The PDK used here is ASAP7 with modified .lib files: the timing, capacitance and power values were changed, while the .lef, .gds and wire RC files are unchanged. All results below are for the modified .lib, and differ from what the original PDK gives.

<file path="config.mk">
export PLATFORM = asap7
export DESIGN_NAME = change_dispenser
export DESIGN_NICKNAME = d
export VERILOG_FILES = /design/src/rtl/change_dispenser.sv
export SDC_FILE = /design/constraint.sdc
export NUM_CORES = 1
export LEC_CHECK = 0
export BC_NLDM_LIB_FILES = /design/modified/asap7sc7p5t_AO_RVT_FF_nldm_211120.lib /design/modified/asap7sc7p5t_INVBUF_RVT_FF_nldm_220122.lib /design/modified/asap7sc7p5t_OA_RVT_FF_nldm_211120.lib /design/modified/asap7sc7p5t_SIMPLE_RVT_FF_nldm_211120.lib /design/modified/asap7sc7p5t_SEQ_RVT_FF_nldm_220123.lib
export BUFFER_PORTS_ARGS = -buffer_cell BUFx2_ASAP7_75t_R
export CORE_UTILIZATION = 45
export CORNER = BC
export DETAILED_ROUTE_END_ITERATION = 10
export GPL_TIMING_DRIVEN = 0
export PLACE_DENSITY = 0.67
export SLEW_MARGIN = 20
export SYNTH_ARGS = -nofsm -noshare
export SYNTH_HDL_FRONTEND = slang
export SYNTH_SLANG_ARGS = --single-unit
</file>
<file path="constraint.sdc">
# times in ps, capacitances in fF
create_clock -name clk -period 530 [get_ports clk]
set_clock_uncertainty 15 [all_clocks]
set_input_delay 106 -clock clk [delete_from_list [all_inputs] [get_ports clk]]
set_output_delay 106 -clock clk [all_outputs]
set_load 2 [all_outputs]
</file>
<file path="src/rtl/change_dispenser.sv">
// change_dispenser: pays a change amount greedily (10, 5, 2, 1) from coin hoppers.
// Ports:
//   clk, rst_n (synchronous, active-high despite the name)
//   start/amount        : one-cycle request to pay amount (IDLE only)
//   empty_10..empty_1   : hopper empty flags, sampled at each coin selection
//   clr                 : leaves FAULT back to IDLE
//   eject_10..eject_1   : solenoid pulses, EJECT_HI cycles each, at most one high
//   busy, done, fault   : status (done is a one-cycle pulse, fault a level)
//   remaining           : amount still owed
//   coin_count          : coins ejected in this/last payment, saturating at 15
module change_dispenser #(
    parameter int AMT_W     = 7,
    parameter int EJECT_HI  = 2,
    parameter int EJECT_GAP = 2
) (
    input  logic             clk,
    input  logic             rst_n,
    input  logic             start,
    input  logic [AMT_W-1:0] amount,
    input  logic             empty_10,
    input  logic             empty_5,
    input  logic             empty_2,
    input  logic             empty_1,
    input  logic             clr,
    output logic             eject_10,
    output logic             eject_5,
    output logic             eject_2,
    output logic             eject_1,
    output logic             busy,
    output logic             done,
    output logic             fault,
    output logic [AMT_W-1:0] remaining,
    output logic [3:0]       coin_count
);
    typedef enum logic [2:0] {IDLE, SELECT, EJECT, GAP, DONE, FAULT} state_t;

    state_t           state, state_nx;
    logic [AMT_W-1:0] rem_nx, d_val;
    logic [3:0]       cc_nx, sel, sel_nx, pick;
    logic [7:0]       cnt, cnt_nx;
    logic             ok10, ok5, ok2, ok1;

    // sel/pick are one-hot {10, 5, 2, 1}
    assign ok10  = !empty_10 && remaining >= AMT_W'(10);
    assign ok5   = !empty_5  && remaining >= AMT_W'(5);
    assign ok2   = !empty_2  && remaining >= AMT_W'(2);
    assign ok1   = !empty_1  && remaining >= AMT_W'(1);
    assign pick  = ok10 ? 4'b1000 : ok5 ? 4'b0100 : ok2 ? 4'b0010 : ok1 ? 4'b0001 : 4'b0000;
    assign d_val = sel[3] ? AMT_W'(10) : sel[2] ? AMT_W'(5) : sel[1] ? AMT_W'(2) : AMT_W'(1);

    always_comb begin
        state_nx = state;
        rem_nx   = remaining;
        cc_nx    = coin_count;
        cnt_nx   = cnt;
        sel_nx   = sel;
        case (state)
            IDLE: if (start) begin
                rem_nx   = amount;
                cc_nx    = 4'd0;
                state_nx = SELECT;
            end
            SELECT: begin
                cnt_nx   = 8'd0;
                sel_nx   = pick;
                state_nx = remaining == '0 ? DONE : pick != 4'b0000 ? EJECT : FAULT;
            end
            EJECT: if (cnt == 8'(EJECT_HI - 1)) begin
                cnt_nx   = 8'd0;
                rem_nx   = remaining - d_val;
                cc_nx    = coin_count == 4'd15 ? 4'd15 : coin_count + 4'd1;
                state_nx = GAP;
            end else begin
                cnt_nx = cnt + 8'd1;
            end
            GAP: if (cnt == 8'(EJECT_GAP - 1)) begin
                cnt_nx   = 8'd0;
                state_nx = SELECT;
            end else begin
                cnt_nx = cnt + 8'd1;
            end
            DONE:    state_nx = IDLE;
            FAULT:   state_nx = clr ? IDLE : FAULT;
            default: state_nx = IDLE;
        endcase
    end

    // Outputs are registered from the next-state values so they line up with the state register.
    always_ff @(posedge clk) begin
        if (rst_n) begin
            state      <= IDLE;
            cnt        <= 8'd0;
            sel        <= 4'b0000;
            remaining  <= '0;
            coin_count <= 4'd0;
            {eject_10, eject_5, eject_2, eject_1} <= 4'b0000;
            busy       <= 1'b0;
            done       <= 1'b0;
            fault      <= 1'b0;
        end else begin
            state      <= state_nx;
            cnt        <= cnt_nx;
            sel        <= sel_nx;
            remaining  <= rem_nx;
            coin_count <= cc_nx;
            {eject_10, eject_5, eject_2, eject_1} <= state_nx == EJECT ? sel_nx : 4'b0000;
            busy       <= state_nx != IDLE;
            done       <= state_nx == DONE;
            fault      <= state_nx == FAULT;
        end
    end
endmodule

</file>
<file path="asap7_excerpts/config.mk">
# Excerpt of asap7/config.mk
# The design's config.mk overrides what is set with ?=.
export DONT_USE_CELLS          = *x1p*_ASAP7* *xp*_ASAP7*
export DONT_USE_CELLS          += SDF* ICG*
export PLACE_DENSITY ?= 0.60
export MIN_ROUTING_LAYER       ?= M2
export MIN_CLK_ROUTING_LAYER   ?= M4
export MAX_ROUTING_LAYER       ?= M7
</file>
<file path="asap7_excerpts/tech.lef">
# Excerpt of asap7/lef/asap7_tech_1x_201209.lef
LAYER M2
  TYPE ROUTING ;
  DIRECTION HORIZONTAL ;
  WIDTH 0.018 ;
  PITCH 0.045 0.036 ;
END M2
LAYER M3
  TYPE ROUTING ;
  DIRECTION VERTICAL ;
  PITCH 0.036 ;
  WIDTH 0.018 ;
END M3
LAYER M4
  TYPE ROUTING ;
  DIRECTION HORIZONTAL ;
  PITCH 0.048 ;
  WIDTH 0.024 ;
END M4
LAYER M5
  TYPE ROUTING ;
  DIRECTION VERTICAL ;
  PITCH 0.048 ;
  WIDTH 0.024 ;
END M5
LAYER M6
  TYPE ROUTING ;
  DIRECTION HORIZONTAL ;
  PITCH 0.064 ;
  WIDTH 0.032 ;
END M6
LAYER M7
  TYPE ROUTING ;
  DIRECTION VERTICAL ;
  PITCH 0.064 ;
  WIDTH 0.032 ;
  TYPE ROUTING ;
  DIRECTION VERTICAL ;
END M7
# Excerpt of asap7/lef/asap7sc7p5t_28_R_1x_220121a.lef
SITE asap7sc7p5t
  CLASS CORE ;
  SIZE 0.054 BY 0.270 ;
END asap7sc7p5t
</file>
<file path="asap7_excerpts/setRC.tcl">
# Excerpt of asap7/setRC.tcl
# Resistance in kohm and capacitance in fF, per um of wire. Final timing uses extracted values instead.
set_layer_rc -layer M2 -resistance 4.62311E-02 -capacitance 1.84542E-01
set_layer_rc -layer M3 -resistance 3.63251E-02 -capacitance 1.53955E-01
set_layer_rc -layer M4 -resistance 2.03083E-02 -capacitance 1.89434E-01
set_layer_rc -layer M5 -resistance 1.93005E-02 -capacitance 1.71593E-01
set_layer_rc -layer M6 -resistance 1.18619E-02 -capacitance 1.76146E-01
set_layer_rc -layer M7 -resistance 1.25311E-02 -capacitance 1.47030E-01
set_wire_rc -signal -resistance 3.23151E-02 -capacitance 1.73323E-01
set_wire_rc -clock -resistance 5.13971E-02 -capacitance 1.44549E-01
</file>
<file path="asap7_excerpts/modified/cells.lib">
/* Modified .lib (not the original ASAP7 values) */
/* Excerpt of the modified library that the flow read. It holds, for a selection of cell families,
   the type with the most total area after synthesis. It also covers part of the worst setup path
   after layout. Delay tables are given for some arcs of that path, cut to the rows and columns near
   its slews and loads. Of an arc's conditions, only those that set its delay on the path are kept.
   The other tables are samples, cut to their first index points. All files have the units and
   conditions of the first. Other cells, attributes and tables are omitted. */
/* /design/modified/asap7sc7p5t_AO_RVT_FF_nldm_211120.lib (modified) */
library (asap7sc7p5t_AO_RVT_FF_nldm_211120) {
  delay_model : table_lookup;
  capacitive_load_unit (1,ff);
  leakage_power_unit : "1pW";
  time_unit : "1ps";
  voltage_unit : "1V";
  nom_voltage : 0.77;
  lu_table_template (delay_template_7x7_x1) {
    variable_1 : input_net_transition;
    variable_2 : total_output_net_capacitance;
  }
  power_lut_template (power_template_7x7_x1) {
    variable_1 : input_transition_time;
    variable_2 : total_output_net_capacitance;
  }
  cell (AO21x1_ASAP7_75t_R) {
    area : 0.08748;
    leakage_power () {
      value : 50.8494;
    }
    pin (Y) {
      direction : output;
      function : "(A1 * A2) + (B)";
      timing () {
        related_pin : "A1";
        timing_sense : positive_unate;
        timing_type : combinational;
        cell_rise (delay_template_7x7_x1) {
          index_1 ("5, 10");
          index_2 ("0.72, 1.44");
          values ( \
            "12.6747, 15.0129", \
            "13.5772, 15.9192" \
          );
        }
      }
      internal_power () {
        related_pin : "B";
        when : "(!A1 * !A2)";
        rise_power (power_template_7x7_x1) {
          index_1 ("5, 10");
          index_2 ("0.72, 1.44");
          values ( \
            "0.1283, 0.134336", \
            "0.122139, 0.127106" \
          );
        }
      }
    }
    pin (A1) {
      direction : input;
      capacitance : 0.539407;
    }
    pin (A2) {
      direction : input;
      capacitance : 0.551731;
    }
    pin (B) {
      direction : input;
      capacitance : 0.551983;
    }
  }
}
/* /design/modified/asap7sc7p5t_INVBUF_RVT_FF_nldm_220122.lib (modified) */
library (asap7sc7p5t_INVBUF_RVT_FF_nldm_211120) {
  lu_table_template (delay_template_7x7_x1) {
    variable_1 : input_net_transition;
    variable_2 : total_output_net_capacitance;
  }
  cell (BUFx2_ASAP7_75t_R) {
    area : 0.0729;
    pin (Y) {
      direction : output;
      function : "A";
      timing () {
        related_pin : "A";
        timing_sense : positive_unate;
        timing_type : combinational;
        cell_fall (delay_template_7x7_x1) {
          index_1 ("5, 10");
          index_2 ("1.44, 2.88, 5.76, 11.52");
          values ( \
            "10.5821, 12.3283, 15.3426, 20.8268", \
            "11.8761, 13.6236, 16.6147, 22.0972" \
          );
        }
      }
    }
    pin (A) {
      direction : input;
      capacitance : 0.496256;
    }
  }
  cell (BUFx6f_ASAP7_75t_R) {
    area : 0.1458;
    leakage_power () {
      value : 109.591;
    }
    pin (Y) {
      direction : output;
      function : "A";
    }
    pin (A) {
      direction : input;
      capacitance : 1.14652;
    }
  }
  cell (INVx1_ASAP7_75t_R) {
    area : 0.04374;
    leakage_power () {
      value : 17.2866;
    }
    pin (Y) {
      direction : output;
      function : "!A";
      timing () {
        related_pin : "A";
        timing_sense : negative_unate;
        timing_type : combinational;
        cell_rise (delay_template_7x7_x1) {
          index_1 ("5, 10");
          index_2 ("0.72, 1.44, 2.88");
          values ( \
            "5.81731, 8.02926, 12.3606", \
            "7.47277, 9.91282, 14.2247" \
          );
        }
      }
    }
    pin (A) {
      direction : input;
      capacitance : 0.55381;
    }
  }
}
/* /design/modified/asap7sc7p5t_OA_RVT_FF_nldm_211120.lib (modified) */
library (asap7sc7p5t_OA_RVT_FF_nldm_211120) {
  lu_table_template (delay_template_7x7_x1) {
    variable_1 : input_net_transition;
    variable_2 : total_output_net_capacitance;
  }
  cell (OA211x2_ASAP7_75t_R) {
    area : 0.11664;
    pin (Y) {
      direction : output;
      function : "(A1 * B * C) + (A2 * B * C)";
      timing () {
        related_pin : "A1";
        timing_sense : positive_unate;
        timing_type : combinational;
        cell_fall (delay_template_7x7_x1) {
          index_1 ("10, 20, 40");
          index_2 ("1.44, 2.88, 5.76");
          values ( \
            "27.3569, 30.6302, 35.9442", \
            "29.8786, 33.1322, 38.4317", \
            "34.6678, 37.9843, 43.3277" \
          );
        }
      }
      timing () {
        related_pin : "C";
        timing_sense : positive_unate;
        timing_type : combinational;
        when : "(A1 * !A2 * B)";
        cell_rise (delay_template_7x7_x1) {
          index_1 ("10, 20");
          index_2 ("1.44, 2.88");
          values ( \
            "24.5293, 27.8999", \
            "26.1186, 29.4717" \
          );
        }
      }
    }
    pin (A1) {
      direction : input;
      capacitance : 0.438344;
    }
    pin (A2) {
      direction : input;
      capacitance : 0.462039;
    }
    pin (B) {
      direction : input;
      capacitance : 0.353984;
    }
    pin (C) {
      direction : input;
      capacitance : 0.362281;
    }
  }
  cell (OA21x2_ASAP7_75t_R) {
    area : 0.10206;
    leakage_power () {
      value : 61.5644;
    }
    pin (Y) {
      direction : output;
      function : "(A1 * B) + (A2 * B)";
      timing () {
        related_pin : "A2";
        timing_sense : positive_unate;
        timing_type : combinational;
        cell_fall (delay_template_7x7_x1) {
          index_1 ("5, 10, 20");
          index_2 ("1.44, 2.88");
          values ( \
            "19.7622, 22.6697", \
            "21.3968, 24.2446", \
            "24.9067, 27.7683" \
          );
        }
      }
    }
    pin (A1) {
      direction : input;
      capacitance : 0.500869;
    }
    pin (A2) {
      direction : input;
      capacitance : 0.525277;
    }
    pin (B) {
      direction : input;
      capacitance : 0.51542;
    }
  }
}
/* /design/modified/asap7sc7p5t_SIMPLE_RVT_FF_nldm_211120.lib (modified) */
library (asap7sc7p5t_SIMPLE_RVT_FF_nldm_250407) {
  lu_table_template (delay_template_7x7) {
    variable_1 : input_net_transition;
    variable_2 : total_output_net_capacitance;
  }
  power_lut_template (power_template_7x7) {
    variable_1 : input_transition_time;
    variable_2 : total_output_net_capacitance;
  }
  cell (AND2x2_ASAP7_75t_R) {
    area : 0.08748;
    cell_leakage_power : 42.0392;
    leakage_power () {
      value : 42.0392;
    }
    pin (Y) {
      direction : output;
      function : "(A * B)";
      internal_power () {
        related_pin : "B";
        rise_power (power_template_7x7) {
          index_1 ("5, 10, 20");
          index_2 ("1.44, 2.88");
          values ( \
            "0.577474, 0.596758", \
            "0.568742, 0.585598", \
            "0.557753, 0.568179" \
          );
        }
      }
    }
    pin (A) {
      direction : input;
      capacitance : 0.576838;
    }
    pin (B) {
      direction : input;
      capacitance : 0.588551;
    }
  }
  cell (AND3x2_ASAP7_75t_R) {
    area : 0.10206;
    pin (Y) {
      direction : output;
      function : "(A * B * C)";
      timing () {
        related_pin : "B";
        timing_sense : positive_unate;
        timing_type : combinational;
        cell_rise (delay_template_7x7) {
          index_1 ("5, 10, 20");
          index_2 ("1.44, 2.88");
          values ( \
            "18.2366, 20.8436", \
            "19.1004, 21.7076", \
            "20.8814, 23.4881" \
          );
        }
      }
    }
    pin (A) {
      direction : input;
      capacitance : 0.667209;
    }
    pin (B) {
      direction : input;
      capacitance : 0.624582;
    }
    pin (C) {
      direction : input;
      capacitance : 0.658428;
    }
  }
  cell (FAx1_ASAP7_75t_R) {
    area : 0.20412;
    cell_leakage_power : 106.164;
    leakage_power () {
      value : 106.164;
    }
    pin (CON) {
      direction : output;
      function : "(!A * !B) + (!A * !CI) + (!B * !CI)";
      timing () {
        related_pin : "A";
        timing_sense : negative_unate;
        timing_type : combinational;
        cell_rise (delay_template_7x7) {
          index_1 ("5, 10, 20");
          index_2 ("0.72, 1.44");
          values ( \
            "10.5346, 13.3695", \
            "11.5503, 14.3948", \
            "13.4084, 16.2527" \
          );
        }
      }
    }
    pin (SN) {
      direction : output;
      function : "(A * B * !CI) + (A * !B * CI) + (!A * B * CI) + (!A * !B * !CI)";
    }
    pin (A) {
      direction : input;
      capacitance : 1.94112;
    }
    pin (B) {
      direction : input;
      capacitance : 2.12988;
    }
    pin (CI) {
      direction : input;
      capacitance : 1.56873;
    }
  }
  cell (NAND2x1_ASAP7_75t_R) {
    area : 0.08748;
    cell_leakage_power : 37.2416;
    leakage_power () {
      value : 37.2416;
    }
    pin (Y) {
      direction : output;
      function : "(!A) + (!B)";
      timing () {
        related_pin : "A";
        timing_sense : negative_unate;
        timing_type : combinational;
        cell_rise (delay_template_7x7) {
          index_1 ("5, 10, 20");
          index_2 ("0.72, 1.44");
          values ( \
            "9.30593, 11.7086", \
            "11.2728, 13.6898", \
            "14.7532, 17.6291" \
          );
        }
      }
    }
    pin (A) {
      direction : input;
      capacitance : 0.895553;
    }
    pin (B) {
      direction : input;
      capacitance : 0.896856;
    }
  }
  cell (NOR2x1_ASAP7_75t_R) {
    area : 0.08748;
    cell_leakage_power : 27.065;
    leakage_power () {
      value : 27.065;
    }
    pin (Y) {
      direction : output;
      function : "(!A * !B)";
    }
    pin (A) {
      direction : input;
      capacitance : 1.08944;
    }
    pin (B) {
      direction : input;
      capacitance : 1.10419;
    }
  }
  cell (NOR2x2_ASAP7_75t_R) {
    area : 0.1458;
    pin (Y) {
      direction : output;
      function : "(!A * !B)";
      timing () {
        related_pin : "A";
        timing_sense : negative_unate;
        timing_type : combinational;
        cell_rise (delay_template_7x7) {
          index_1 ("5, 10, 20");
          index_2 ("1.44, 2.88, 5.76, 11.52");
          values ( \
            "7.64926, 9.80885, 14.0256, 22.3668", \
            "8.99528, 11.23, 15.4725, 23.8402", \
            "10.7334, 13.4065, 18.1148, 26.5614" \
          );
        }
      }
    }
    pin (A) {
      direction : input;
      capacitance : 2.10831;
    }
    pin (B) {
      direction : input;
      capacitance : 2.22658;
    }
  }
  cell (OR3x1_ASAP7_75t_R) {
    area : 0.08748;
    cell_leakage_power : 50.2366;
    leakage_power () {
      value : 50.2366;
    }
    pin (Y) {
      direction : output;
      function : "(A) + (B) + (C)";
      timing () {
        related_pin : "A";
        timing_sense : positive_unate;
        timing_type : combinational;
        cell_rise (delay_template_7x7) {
          index_1 ("5, 10, 20");
          index_2 ("0.72, 1.44");
          values ( \
            "11.2836, 13.6347", \
            "12.8732, 15.2272", \
            "15.0444, 17.4323" \
          );
        }
      }
    }
    pin (A) {
      direction : input;
      capacitance : 0.666769;
    }
    pin (B) {
      direction : input;
      capacitance : 0.625451;
    }
    pin (C) {
      direction : input;
      capacitance : 0.659193;
    }
  }
  cell (XOR2x2_ASAP7_75t_R) {
    area : 0.16038;
    cell_leakage_power : 74.1284;
    leakage_power () {
      value : 74.1284;
    }
    pin (Y) {
      direction : output;
      function : "(A * !B) + (!A * B)";
      timing () {
        related_pin : "A";
        timing_sense : non_unate;
        timing_type : combinational;
        cell_rise (delay_template_7x7) {
          index_1 ("5, 10, 20");
          index_2 ("1.44, 2.88");
          values ( \
            "26.5221, 29.4904", \
            "28.2068, 31.1799", \
            "31.1368, 34.1123" \
          );
        }
      }
    }
    pin (A) {
      direction : input;
      capacitance : 0.806619;
    }
    pin (B) {
      direction : input;
      capacitance : 0.876209;
    }
  }
}
/* /design/modified/asap7sc7p5t_SEQ_RVT_FF_nldm_220123.lib (modified) */
library (asap7sc7p5t_SEQ_RVT_FF_nldm_220123) {
  lu_table_template (delay_template_7x7) {
    variable_1 : input_net_transition;
    variable_2 : total_output_net_capacitance;
  }
  power_lut_template (passive_power_template_7x1) {
    variable_1 : input_transition_time;
  }
  cell (DFFHQNx1_ASAP7_75t_R) {
    area : 0.2916;
    leakage_power () {
      value : 100.968;
    }
    pin (QN) {
      direction : output;
      function : "IQN";
      timing () {
        related_pin : "CLK";
        timing_sense : non_unate;
        timing_type : rising_edge;
        cell_rise (delay_template_7x7) {
          index_1 ("5, 10, 20");
          index_2 ("0.72, 1.44");
          values ( \
            "29.3668, 32.265", \
            "30.7352, 33.5988", \
            "32.9658, 35.8657" \
          );
        }
      }
    }
    pin (CLK) {
      direction : input;
      capacitance : 0.495909;
      internal_power () {
        when : "(!D * !QN)";
        fall_power (passive_power_template_7x1) {
          index_1 ("5, 10");
          values ( \
            "0.905123, 0.897817" \
          );
        }
      }
    }
    pin (D) {
      direction : input;
      capacitance : 0.590282;
    }
    ff (IQN,IQNN) {
      clocked_on : "CLK";
      next_state : "!D";
    }
  }
}
</file>
# results with the modified .lib
## After elaboration in Yosys (flattened, before gate mapping)

Cells that the tools add are included.

| word-level totals | value |
|---|---|
| flip-flop bits (word level) | 33 |
| input bits | 15 |
| word-level logic and storage cells | 72 |

| operators by class | value |
|---|---|
| equal/unequal tests | 11 |
| reduce and logical (&&, ||, !) cells | 17 |
| muxes and demuxes | 24 |
| magnitude comparators | 4 |
| add/subtract/negate cells | 3 |
| bitwise gates (word level) | 1 |

Operators with widths:

| cell | count |
|---|---|
| two-way mux 3 bit | 8 |
| two-way mux 4 bit | 6 |
| case mux 8 bit (2 select lines) | 1 |
| case mux 3 bit (5 select lines) | 1 |
| two-way mux 7 bit | 2 |
| case mux 7 bit (2 select lines) | 1 |
| == test 3 x 2 -> 1 bit (second input constant) | 3 |
| == test 3 bit (second input constant) | 3 |
| adder 8 x 1 -> 8 bit (second input constant) | 1 |
| == test 8 x 1 -> 1 bit (second input constant) | 1 |
| two-way mux 8 bit | 1 |
| case mux 4 bit (2 select lines) | 1 |
| greater-or-equal comparator 7 x 1 -> 1 bit (second input constant) | 1 |
| greater-or-equal comparator 7 x 2 -> 1 bit (second input constant) | 1 |
| greater-or-equal comparator 7 x 3 -> 1 bit (second input constant) | 1 |
| greater-or-equal comparator 7 x 4 -> 1 bit (second input constant) | 1 |
| logical NOT 7 bit | 1 |
| subtractor 7 x 4 -> 7 bit | 1 |
| adder 4 x 1 -> 4 bit (second input constant) | 1 |
| == test 4 bit (second input constant) | 1 |
| logical AND 1 bit | 4 |
| logical NOT 1 bit | 4 |
| two-way mux 2 bit | 2 |
| != test 2 bit (second input constant) | 2 |
| 9 further kinds | 11 |

## Logic depth before layout (Yosys ltp)

| logic depth | value |
|---|---|
| word-level depth | 13 |
| mapped depth | 10 |
| gate-level depth less buffers | 9 |

## Worst setup path before layout

Ideal clock, no wire load.

| path | value |
|---|---|
| path kind | input port to flip-flop |
| start | input port empty_2 |
| end | register eject_10 |
| path slack | 261.1 ps |
| stages on the path | 7 |
| data arrival time | 241.0 ps |
| setup time | 12.9 ps |
| cells stage by stage | OA21x2 -> OA21x2 -> OA211x2 -> NOR2x2 -> AND3x2 -> OA211x2 -> BUFx2 |

| on the way | value |
|---|---|
| word-level cells in the longest chain between the ends | 12 |

RTL lines:

| what | line | source |
|---|---|---|
| from (decl) | 22 | `input logic empty_2,` |
| logical NOT 1 bit | 46 | `assign ok2 = !empty_2 && remaining >= AMT_W'(2);` |
| logical AND 1 bit | 46 |  |
| two-way mux 2 bit | 48 | `assign pick = ok10 ? 4'b1000 : ok5 ? 4'b0100 : ok2 ? 4'b0010 : ok1 ? 4'b0001 : 4'b0000;` |
| two-way mux 3 bit | 48 |  |
| two-way mux 4 bit | 48 |  |
| nonzero test 4 bit | 66 | `state_nx = remaining == '0 ? DONE : pick != 4'b0000 ? EJECT : FAULT;` |
| two-way mux 3 bit (2 in a row) | 66 |  |
| case mux 3 bit (5 select lines) | 57 | `case (state)` |
| == test 3 x 2 -> 1 bit | 106 | `{eject_10, eject_5, eject_2, eject_1} <= state_nx == EJECT ? sel_nx : 4'b0000;` |
| NOT 1 bit (no source line) | n/a |  |
| OR reduction 2 bit (no source line) | n/a |  |
| to (signal assigned) | 106 |  |
| to (decl) | 25 | `output logic eject_10,` |

Every way passes these cells.
A chain may end at the register's enable or synchronous reset.

## Worst setup path after layout

Same ends and word-level chain as after synthesis.

## The excerpt's cells in the synthesized netlist

Instances and area:

| library cell | count | area of all instances (um^2) |
|---|---|---|
| DFFHQNx1 | 33 | 9.623 |
| AO21x1 | 23 | 2.012 |
| AND2x2 | 20 | 1.750 |
| OA21x2 | 14 | 1.429 |
| INVx1 | 32 | 1.400 |
| OA211x2 | 9 | 1.050 |
| OR3x1 | 12 | 1.050 |
| NAND2x1 | 11 | 0.962 |
| BUFx6f | 6 | 0.875 |
| NOR2x1 | 10 | 0.875 |
| BUFx2 | 9 | 0.656 |
| AND3x2 | 3 | 0.306 |
| FAx1 | 1 | 0.204 |
| XOR2x2 | 1 | 0.160 |
| NOR2x2 | 1 | 0.146 |
| other types (22) | 56 | 6.911 |
| all cells | 241 | 29.408 |

## Worst setup path after layout, arc by arc

Extracted parasitics: loads include the wires, and delays are computed at the effective capacitance, not at the whole load.

| launch | value |
|---|---|
| path kind | input port to flip-flop |
| arrival at the input port | 106.0 ps |

Arcs:

| library cell | arc | edges | input wire delay (ps) | input slew (ps) | output load (fF) | arc delay (ps) | output arrival (ps) |
|---|---|---|---|---|---|---|---|
| BUFx2 | A->Y | fall->fall | 0.0 | 0.1 | 3.33 | 11.4 | 117.4 |
| OA21x2 | A2->Y | fall->fall | 0.4 | 9.6 | 0.52 | 19.4 | 137.2 |
| OA21x2 | A1->Y | fall->fall | 0.0 | 6.9 | 2.10 | 21.6 | 158.9 |
| OA211x2 | A1->Y | fall->fall | 0.1 | 11.5 | 2.88 | 30.8 | 189.8 |
| NOR2x2 | A->Y | fall->rise | 0.4 | 17.5 | 4.12 | 14.7 | 204.8 |
| AND3x2 | B->Y | rise->rise | 0.5 | 19.2 | 2.86 | 23.2 | 228.5 |
| OA211x2 | C->Y | rise->rise | 0.4 | 13.8 | 0.55 | 23.1 | 251.9 |
| BUFx2 | A->Y | rise->rise | 0.0 | 9.1 | 0.62 | 10.1 | 262.1 |

| at the end point | value |
|---|---|
| data arrival time | 262.1 ps |
| data required time | 537.0 ps |
| path slack | 274.9 ps |

# results with the modified .lib
==> out/results.ini <==
[status]
outcome = finished clean

[critical_path]
setup.worst_path.start = empty_2
cp_data_arrival_time_ps = 262
reg2reg_depth = 8
critical_path_peak_fanout = 4
rr_startpoint = cnt[3]
crit_path_max_delay_family = compound AO/OA/AOI/OAI gates
critical_path.endpoint_type = flip-flop
critical_path.cell_chain = BUFx2 -> OA21x2 -> OA21x2 -> OA211x2 -> NOR2x2 -> AND3x2 -> OA211x2 -> BUFx2
setup.worst_path.class = primary input to flip-flop
slowest_stage = OA211x2_ASAP7_75t_R
worst_setup_path_start_kind = primary input
critPathRequiredTime_ps = 537
crit_path_max_incr_delay_ps = 31
reg2reg_setup_slack_ps = 295
rr_endpoint = remaining[6]
critical_path.n_buffers_inverters = 2

[global_routing]
grt_start_max_net_pins = 11
grt.overflow.total = 0
grt_first_pass_wirelength_microns = 866
grt_util_all_layers_pct = 6.62
first_global_vias = 2005

[floorplanning]
die_height_microns = 10.1
die_area_sq_um = 102
core.rowCount = 29
die-width_microns = 10.1
top_ports = 33
design.core.area_sq_um = 63.0
floorplan.initialDensity_pct = 46.7

[timing]
layout_worst_path_cycle_share_pct = 48.1
finalHoldViolCount = 0
setup_viol = 0
slew_violations = 0
headroom_to_the_max_slew_limit_pct = 85.1
tns_ps = 0
max_slew.worst_pin.slew_ps = 47.6
min_period_ps = 255
fmax_mhz = 3920
setup_slack_ps = 275
rsz_0062_raised_after_global_routing = false

[run]
maxCapViolCount = 0

[synth]
synthDominantCellAreaShare_pct = 32.7
netlist_instances = 241
synthesis.nets = 257
post_synth_instance_area_sq_um = 29.4
synthesis.area_per_instance_sq_um = 0.122
synthDistinctLibCells = 37
synth-seq-area-share_pct = 32.7
ffs_latches_synth = 33
ys_top_cells_by_area = DFFHQNx1_ASAP7_75t_R, AO21x1_ASAP7_75t_R, AND2x2_ASAP7_75t_R
yosys_warnings = 1
synth_largest_area_cell = DFFHQNx1_ASAP7_75t_R

[detailed_routing]
detail_route.wirelength.m2_microns = 223
detail_route.wirelength_microns = 521
detailroute.wirelength.m3_microns = 235
postRouteAntennaNets = 0
m4RoutedLength_microns = 46
route.vias.total = 2096
post_drt_via_cell_ratio = 6.18
post_drt_wl_per_cell_microns = 1.54
post-route-drc-count = 0
detail_route.first_pass.iterations = 4
first_iteration_detailed_routing_drc_count = 63

[placement]
place_area_sq_um = 33.4
gp_routability_congestion = 0.513
post_place_worst_slack_ps = 240
buffer_ports.inserted = 32
detailedPlacementHpwl_microns = 392

[clock_network]
tritoncts_buffer_count = 5
cts.reportedPaths.clkPinSlew_ps = 18
h-tree-depth = 2
cts_max_path_buffers = 2
cts.hold.buffers_added = 0
post_cts.resized_instances = 0
postCtsSetupRepairBufs = 0
clock-root-buffer = BUFx2_ASAP7_75t_R
tritoncts = done
insertion_delay_ps = 29
clkSinkCount = 33

[cells_and_area]
syn_to_final_growth_pct = 15.7
seq_area_sq_um = 9.62
layout_commonest_cell = BUFx2_ASAP7_75t_R
drive_above_1_share_pct = 43.4
multi_input_combinational_cell_area_sq_um = 16.4
most_frequent_cells_in_the_layout = BUFx2_ASAP7_75t_R, DFFHQNx1_ASAP7_75t_R, INVx1_ASAP7_75t_R
antenna_cells = 0
final_design_area_no_fill_sq_um = 34.0
fillCellCount = 375
nets = 296

[worst_hold_path]
whs_endpoint = cnt[7]
worstHoldPathType = flip-flop to flip-flop
worst_hold_path.num_cells = 2
holdCritStartpoint = cnt[7]

[power_and_ir_drop]
power.density_mw_per_mm2 = 9900
leakagePower_nw = 12.0
vdd_ir_drop_max_uv = 1860

-- worst reg2reg max path: stages (launching register included) --
cell and delay (ps):
DFFHQNx1_ASAP7_75t_R 46, AND4x1_ASAP7_75t_R 25, AND5x2_ASAP7_75t_R 31, AO21x1_ASAP7_75t_R 17, BUFx6f_ASAP7_75t_R 12, OAI21x1_ASAP7_75t_R 14, OR4x1_ASAP7_75t_R 30, OA211x2_ASAP7_75t_R 33
BUFx6f_ASAP7_75t_R 10
-- worst max path at each step --
stage	to	slack, ps	depth (start not counted)
after global routing	eject_10	273	8
final	eject_10	275	8
after detailed placement	eject_10	240	8
after floorplan	eject_10	261	7
after global placement	eject_10	240	8
after CTS	eject_10	275	8
-- report_power, final --
part	switching (W)	total (W)	internal, W
logic	0.0000652	0.000143	0.0000779
registers	0.00000685	0.000141	0.000135
clock network	0.0000326	0.0000521	0.0000196
total	0.000105	0.000337	0.000232
-- per-stage QoR --
stage / total power, W / utilization [%] / std cells / hold slack, ps
2_1_floorplan: 0.000270 / - / 241 / 28.2
3_3_place_gp: 0.000289 / 53.1 / 331 / 30.6
3_5_place_dp: 0.000289 / 53.1 / 331 / 30.4
4_1_cts: 0.000338 / 54.0 / 339 / 30.8
5_1_grt: 0.000346 / 54.0 / 339 / 33.3
6_report: 0.000337 / 54.0 / 339 / 31.1
-- cell type report --
cell class / instances / share of cell area [%]
Inverter: 35 / 4.80
Timing Repair Buffer: 32 / 6.86
Multi-Input combinational cell: 156 / 48.3
Sequential cell: 33 / 28.3
Tap cell: 58 / 4.97
Clock buffer: 6 / 1.29
Buffer: 17 / 5.10
Clock inverter: 2 / 0.429
-- registers in the layout, summed over array words and instances, names as in the netlist --
name        count
busy            1
cnt             8
coin_count      4
done            1
eject_1         1
eject_10        1
eject_2         1
eject_5         1
fault           1
remaining       7
sel             4
state           3
-- cell families (layout without fill, tap and decap cells) --
family                     count (synthesis)  count (layout)  share of synthesized area, %
and+or+nand+nor                           80              80                          25.6
buffers and inverters                     52              92                          11.5
AOI/OAI and AO/OA                         74              74                          29.0
DFF                                       33              33                          32.7
adders and majority gates                  1               1                         0.694
xor gates and xnor gates                   1               1                         0.545
-- routing by layer --
metal | part of all wire [%] | vias up | global-route usage (%)
M3 | 45 | 98 | 12.4
M6 | 0 | 0 | 0
M1 | - | 894 | -
M7 | 0 | - | 0
M2 | 43 | 1085 | 15.1
M5 | 3.1 | 0 | 1.94
M4 | 8.8 | 19 | 2.96
-- cell usage after synthesis --
| cell type | number |
|---|---|
| AND5x1_ASAP7_75t_R | 1 |
| DFFHQNx1_ASAP7_75t_R | 33 |
| AO21x1_ASAP7_75t_R | 23 |
| AO31x2_ASAP7_75t_R | 3 |
| BUFx4f_ASAP7_75t_R | 1 |
| BUFx2_ASAP7_75t_R | 9 |
| AOI22x1_ASAP7_75t_R | 1 |
| OAI22x1_ASAP7_75t_R | 1 |
| AO32x1_ASAP7_75t_R | 3 |
| OA21x2_ASAP7_75t_R | 14 |
| OR4x2_ASAP7_75t_R | 1 |
| AND5x2_ASAP7_75t_R | 1 |
| AND4x1_ASAP7_75t_R | 3 |
| XOR2x2_ASAP7_75t_R | 1 |
| AND4x2_ASAP7_75t_R | 1 |
| AO33x2_ASAP7_75t_R | 1 |
| NOR2x1_ASAP7_75t_R | 10 |
| FAx1_ASAP7_75t_R | 1 |
| NOR2x2_ASAP7_75t_R | 1 |
| OR3x1_ASAP7_75t_R | 12 |
| AND3x2_ASAP7_75t_R | 3 |
| INVx1_ASAP7_75t_R | 32 |
| NAND2x1_ASAP7_75t_R | 11 |
| OAI21x1_ASAP7_75t_R | 6 |
| OR4x1_ASAP7_75t_R | 3 |
| AOI21x1_ASAP7_75t_R | 9 |
| AND2x2_ASAP7_75t_R | 20 |
| OR2x2_ASAP7_75t_R | 2 |
| AO211x2_ASAP7_75t_R | 3 |
| INVx4_ASAP7_75t_R | 1 |
| BUFx6f_ASAP7_75t_R | 6 |
| OA211x2_ASAP7_75t_R | 9 |
| AND3x1_ASAP7_75t_R | 10 |
| OR3x4_ASAP7_75t_R | 1 |
| AO21x2_ASAP7_75t_R | 1 |
| BUFx3_ASAP7_75t_R | 1 |
| INVx3_ASAP7_75t_R | 2 |
No activity file was read; power rests on OpenSTA's default activity.
